===== src/rtl/fifo_pack_pkg.sv =====
// Shared types and helpers for the FIFO read-side word packer.
package fifo_pack_pkg;

  typedef enum logic [1:0] {IDLE, FILL, HOLD} state_t;

  function automatic int cnt_width(input int max_val);
    return $clog2(max_val + 1);
  endfunction

  localparam int DEF_LANES   = 4;
  localparam int DEF_TIMEOUT = 16;
  localparam int LANE_CNT_W  = cnt_width(DEF_LANES);
  localparam int IDLE_CNT_W  = cnt_width(DEF_TIMEOUT);

  // Contiguous lane mask with the n lowest bits set.
  function automatic logic [31:0] keep_from_count(input int unsigned n);
    logic [31:0] k;
    if (n >= 32) k = '1;
    else         k = (32'd1 << n) - 32'd1;
    return k;
  endfunction

endpackage


===== src/rtl/fifo_word_packer.sv =====
// Pops WIDTH-bit FIFO entries and packs LANES of them into one valid/ready word,
// flushing partial words on idle timeout or an explicit flush pulse.
import fifo_pack_pkg::*;

module fifo_word_packer #(
  parameter int WIDTH   = 8,
  parameter int LANES   = DEF_LANES,
  parameter int TIMEOUT = DEF_TIMEOUT
) (
  input  logic                   r_clk,
  input  logic                   areset,
  input  logic                   empty,
  input  logic [WIDTH-1:0]       r_data,
  output logic                   r_enable,
  input  logic                   flush,
  output logic [WIDTH*LANES-1:0] m_data,
  output logic [LANES-1:0]       m_keep,
  output logic                   m_valid,
  input  logic                   m_ready
);

  localparam int LCW = cnt_width(LANES);
  localparam int ICW = cnt_width(TIMEOUT);

  state_t                     state, state_nx;
  logic [LCW-1:0]             lanes, lanes_after;
  logic [ICW-1:0]             idle_cnt;
  logic                       inflight, flush_pending;
  logic                       pop, last_land, timed_out, part_go, flush_take;
  logic [LANES-1:0][WIDTH-1:0] acc;
  logic [LANES-1:0]           keep;

  assign lanes_after = lanes + LCW'(inflight);
  assign last_land   = inflight && (lanes == LCW'(LANES - 1));
  assign timed_out   = (idle_cnt == ICW'(TIMEOUT));
  assign part_go     = (state == FILL) && !inflight && (lanes != '0) &&
                       (flush_pending || timed_out);

  // A pop in the cycle we close a partial word would land after HOLD and be lost.
  assign pop = !areset && !empty && (state != HOLD) && !flush_pending && !part_go &&
               (lanes_after < LCW'(LANES));
  assign r_enable = pop;

  // Flush only latches if something is accumulated, landing, or being popped now.
  assign flush_take = flush && (state != HOLD) && (pop || inflight || (lanes != '0));

  assign m_data  = acc;
  assign m_keep  = keep;
  assign m_valid = (state == HOLD);

  always_comb begin
    state_nx = state;
    unique case (state)
      IDLE:    if (pop) state_nx = FILL;
      FILL:    if (last_land || part_go) state_nx = HOLD;
      HOLD:    if (m_ready) state_nx = IDLE;
      default: state_nx = IDLE;
    endcase
  end

  always_ff @(posedge r_clk or posedge areset) begin
    if (areset) begin
      state         <= IDLE;
      lanes         <= '0;
      inflight      <= 1'b0;
      idle_cnt      <= '0;
      flush_pending <= 1'b0;
      acc           <= '0;
      keep          <= '0;
    end else begin
      state    <= state_nx;
      inflight <= pop;
      if (state == HOLD) begin
        if (m_ready) begin
          lanes         <= '0;
          acc           <= '0;
          keep          <= '0;
          idle_cnt      <= '0;
          flush_pending <= 1'b0;
        end
      end else begin
        for (int i = 0; i < LANES; i++)
          if (inflight && (lanes == LCW'(i))) acc[i] <= r_data;
        lanes <= lanes_after;
        if (pop)
          idle_cnt <= '0;
        else if ((state == FILL) && !inflight && !timed_out)
          idle_cnt <= idle_cnt + ICW'(1);
        if (flush) flush_pending <= flush_take;
        if (state_nx == HOLD) keep <= LANES'(keep_from_count(32'(lanes_after)));
      end
    end
  end

endmodule

===== config.mk =====
export PLATFORM = ihp-sg13g2
export DESIGN_NAME = fifo_word_packer
export DESIGN_NICKNAME = d
export VERILOG_FILES = /design/src/rtl/fifo_pack_pkg.sv /design/src/rtl/fifo_word_packer.sv
export SDC_FILE = /design/constraint.sdc
export NUM_CORES = 1
export LEC_CHECK = 0
export CORE_ASPECT_RATIO = 1.5
export CORE_MARGIN = 20
export CORE_UTILIZATION = 66
export DETAILED_ROUTE_END_ITERATION = 10
export DONT_BUFFER_PORTS = 1
export GPL_ROUTABILITY_DRIVEN = 1
export HOLD_SLACK_MARGIN = 0.08
export MAX_ROUTING_LAYER = Metal4
export PLACE_DENSITY = 0.87
export SLEW_MARGIN = 0
export SYNTH_ARGS = -nofsm -noshare
export SYNTH_HDL_FRONTEND = slang
export SYNTH_SLANG_ARGS = --single-unit

===== constraint.sdc =====
create_clock -name r_clk -period 2.1 [get_ports r_clk]
set_clock_uncertainty 0.05 [all_clocks]
set_input_delay 0.525 -clock r_clk [delete_from_list [all_inputs] [get_ports r_clk]]
set_output_delay 0.525 -clock r_clk [all_outputs]
set_load 0.05 [all_outputs]

# Yosys cells after proc, flatten, opt, wreduce, memory -nomap -nowiden
# Index checks and enable logic that the tools add are counted.
# W data, S select, Z words.
[word_totals]
out_inout_bits = 38
ff_bits = 48
[classes]
muxes = 22
reduce_logical = 42
magnitude_cmp = 1
eq_ne = 9
addsub = 3
n_shift = 1
[ops]
columns = ["operator", "n"]
rows = [
  ["$mux W32", 2],
  ["$mux W8", 4],
  ["$mux W5", 4],
  ["$logic_and A1 B1 Y1", 15],
  ["$reduce_and A2 Y1", 7],
  ["$mux W4", 3],
  ["$reduce_bool A2 Y1", 6],
  ["$eq A3 B2 Y1 const B", 2],
  ["$logic_not A1 Y1", 6],
  ["$mux W2", 3],
  ["$mux W3", 2],
  ["$pmux W2 S3", 1],
  ["$reduce_bool A3 Y1", 2],
  ["$add A5 B1 Y5 const B", 1],
  ["$eq A5 B5 Y1 const B", 1],
  ["$eq A2 B2 Y1 const B", 2],
  ["$logic_or A1 B1 Y1", 4],
  ["$shl A1 B3 Y4 const A", 1],
  ["$sub A4 B1 Y4 const B", 1],
  ["$add A3 B1 Y3", 1],
  ["$eq A3 B1 Y1 const B", 1],
  ["$logic_not A3 Y1", 1],
  ["$lt A3 B3 Y1 const B", 1],
  ["$mux W1", 3],
  ["other kinds (4)", 4],
]

# Longest topological paths before layout
[logic_depth]
depth_word = 12
ltp_mapped = 7
depth_no_buf = 6

# Least setup slack after synthesis
# No wires, ideal clock.
[synth_path]
path_type = "in2out"
start = "input port areset"
end = "output port r_enable"
path_buffers = 0
t_arrival_ps = 1042
stages = 3
required_time_ps = 1525
setup_slack_ps = 483
path_cell_list = "nor4_2 nand2_1 nor2_2"
[synth_via]
elab_chain_cells = 6
[synth_lines]
columns = ["element", "line_no", "rtl"]
rows = [
  ["start, declared", "fifo_word_packer.sv:11", "input logic areset,"],
  ["$logic_not A1 Y1 (no line)", "--", ""],
  ["$logic_and A1 B1 Y1 (5 in a row)", "fifo_word_packer.sv:40", "assign pop = !areset && !empty && (state != HOLD) && !flush_pending && !part_go &&"],
  ["end, declared", "fifo_word_packer.sv:14", "output logic r_enable,"],
]
# Every way passes these cells.

# Worst setup path in the final report
[layout_path]
start = "register inflight"
end = "output port r_enable"
[layout_via]
elab_chain_cells = 7
elab_cells_between_ends = 9
[layout_lines]
columns = ["element", "line_no", "rtl"]
rows = [
  ["start, declared", "fifo_word_packer.sv:28", "logic inflight, flush_pending;"],
  ["start signal, assigned", "fifo_word_packer.sv:72", "inflight <= pop;"],
  ["branches (longest 6 deep; another with $add A3 B1 Y3)", "--", ""],
  ["$logic_and A1 B1 Y1 *", "fifo_word_packer.sv:40", ""],
]
# Mark *: on every way between the ends.

==> qor.csv <==
metric,value,unit
run status,"finished, final reports clean",
share of post-route cells with drive strength above 1,0.0746,
Mapped Cells,245,
Die Span Y,138,um
ANT nets after route,0,
"Req. time, crit path",1520,ps
Storage cell area,0.00235,sq mm
clock latency on the worst-skew pair,230,ps
Flop pwr share,0.726,
WL/cell,27.8,um
yosys warns,1,
DR vias/cell,6.60,
Pins Over Slew Limit,0,
TritonCTS clock tree,done,
area grow syn2layout,3.29,%
num ports,51,
# DRC,0,
maxcap violations,0,
Site Rows,25,
setup TNS,0,ps
P per Cell Area,774,mW/mm^2
largest net degree at the start of global routing,9,
final-report hold violation count,0,
Die Area,0.0144,sq mm
Leakage,136,nW
CTS root buf,buf_4,
initial antenna violation count,0,
port bufs,0,
Syn Area/Cell,17.1,sq um
total gr overflow,0,
register area share after synthesis,0.562,
post-CTS setup buffers,0,
Yosys cell types,27,
Final HPWL DP,5970,um
CP endpoint kind,output port,
fin crit share,0.854,
# setup viols final,0,
Initial DRT Pass Iterations,4,
RSZ-0062 raised after global routing,false,
GR Util All Layers,0.103,
Worst-Margin Slew,363,ps
Worst Hold Class,reg2reg,
DRT iter0 DRCs,100,
"Power, Total",0.00335,W
"Net Count, Synth",258,
Startpoint Class,register,
Synth Flop Type,dfrbpq_1,
vias in the first global route,1642,
Peak Freq,0.558,GHz
Post-Route WL,7450,um
Synth area leaders,"dfrbpq_1 (56%), o21ai_1 (9.5%), nand2_1 (6.8%), nand3_1 (4.3%), buf_8 (2.3%)",
H-Tree Depth,3,
Hold Worst Slack,248,ps
flop and latch count out of synthesis,48,
Post-CTS Hold Buffers,0,
worst-path fanout max,8,
"area leader, netlist",dfrbpq_1,
Tap Count,0,
min Tclk post-route,1790,ps
max-fanout violation count,0,
CORE AREA,0.00612,sq mm
antenna diode count,0,
headroom to the max-slew limit,0.855,
sw frac,0.355,
number of fill cells in the layout,274,
die width,105,um
CTS Buffer Depth,2,
Post-CTS Resized,0,
Logic pwr share,0.173,
clock transition at the registers of the reported paths,50,ps
proportion of power drawn by the clock network,0.101,
Yosys top cell area share,0.562,
Max VDD drop,6.76,mV
total CTS buffers,9,
synthesized cell area,0.00419,sq mm
gpl congestion,0.651,
"most common cell after layout, fill and taps aside",dfrbpq_1,
most frequent cells in the layout,"dfrbpq_1 (48), o21ai_1 (44), nand2_1 (39), buf_1 (27), nand3_1 (20)",
first-pass GRT wire length,11400,um
switching power,0.00119,W
NumNets Final,283,
CTS Sinks,48,
Setup Crit Path Kind,reg2out,
WP data arrival,1220,ps
vias,1768,
area occupied by multi-input gates,0.00155,sq mm
Initial Util,0.684,
total internal power,0.00216,W
[power by group through the flow]
| stage | registers [W] | clock network, W | logic (W) |
|---|---|---|---|
| after floorplan | 0.00237 | 0 | 0.000505 |
| after global placement | 0.00246 | 0 | 0.000552 |
| after detailed placement | 0.00246 | 0 | 0.000576 |
| after CTS | 0.00245 | 0.000343 | 0.000577 |
| after global routing | 0.00247 | 0.000368 | 0.000647 |
| final | 0.00243 | 0.000339 | 0.000578 |
[synth_stat cells, types with 3 or more instances]
| library cell | number |
|---|---|
| mux2_1 | 5 |
| nor3_1 | 8 |
| nand2_1 | 39 |
| nor2b_1 | 4 |
| buf_4 | 3 |
| nor2_1 | 11 |
| inv_1 | 15 |
| a21oi_1 | 5 |
| dfrbpq_1 | 48 |
| buf_2 | 5 |
| nand4_1 | 5 |
| o21ai_1 | 44 |
| buf_8 | 4 |
| nand2b_1 | 8 |
| and2_1 | 4 |
| nand3_1 | 20 |
[worst max-delay path, cell delays in order (launching register included)]
cell	delay, ps
dfrbpq_1	270
and3_2	210
nand2b_1	130
nand2_1	80
nor2_2	290
[kinds of logic (layout without fill, tap and decap cells)]
| logic type | after synthesis | count (layout) | synth area share |
|---|---|---|---|
| and+or+nand+nor | 110 | 110 | 0.234 |
| DFF | 48 | 48 | 0.562 |
| buffers and inverters | 30 | 53 | 0.0685 |
| muxes | 5 | 5 | 0.0217 |
| AOI/OAI and AO/OA | 52 | 52 | 0.115 |
[cell type report]
class                   count  area share
clock buffers               9      0.0302
inverters                  16      0.0206
multi-input cells         167       0.358
flip-flops and latches     48       0.544
repair buffers             28      0.0474
[layer usage]
layer / wire length (um) / track usage / vias to the layer above
Metal1: - / - / 921
Metal2: 4230 / 0.210 / 805
Metal3: 2900 / 0.101 / 42
Metal4: 318 / 0 / 0
Metal5: 0 / - / -
[registers in the layout, summed over array words and instances (netlist names)]
signal / cells
lanes: 3
m_keep: 4
m_data: 32
state: 2
inflight: 1
flush_pending: 1
idle_cnt: 5
[stage by stage]
step                instance area (sq um)  instances  utilization  worst slack [ps]
detailed placement                   4190        259        0.685               420
global route                         4330        268        0.706               237
global placement                     4190        259        0.685               424
floorplan                            4190        245            -               478
CTS                                  4330        268        0.706               306
finish                               4330        268        0.706               307
[worst paths after layout]
kind | endpoint | start | slack, ps | cells after the start
max | r_enable | inflight | 310 | 4
min | state[0] | state[1] | 250 | 1
max reg2reg | m_data[27] | state[0] | 600 | 7
min reg2reg | state[0] | state[1] | 250 | 1
max in group asynchronous | m_data[12] | areset | 1010 | 3
min in group asynchronous | lanes[0] | areset | 550 | 1
No activity file was read; power rests on OpenSTA's default activity.
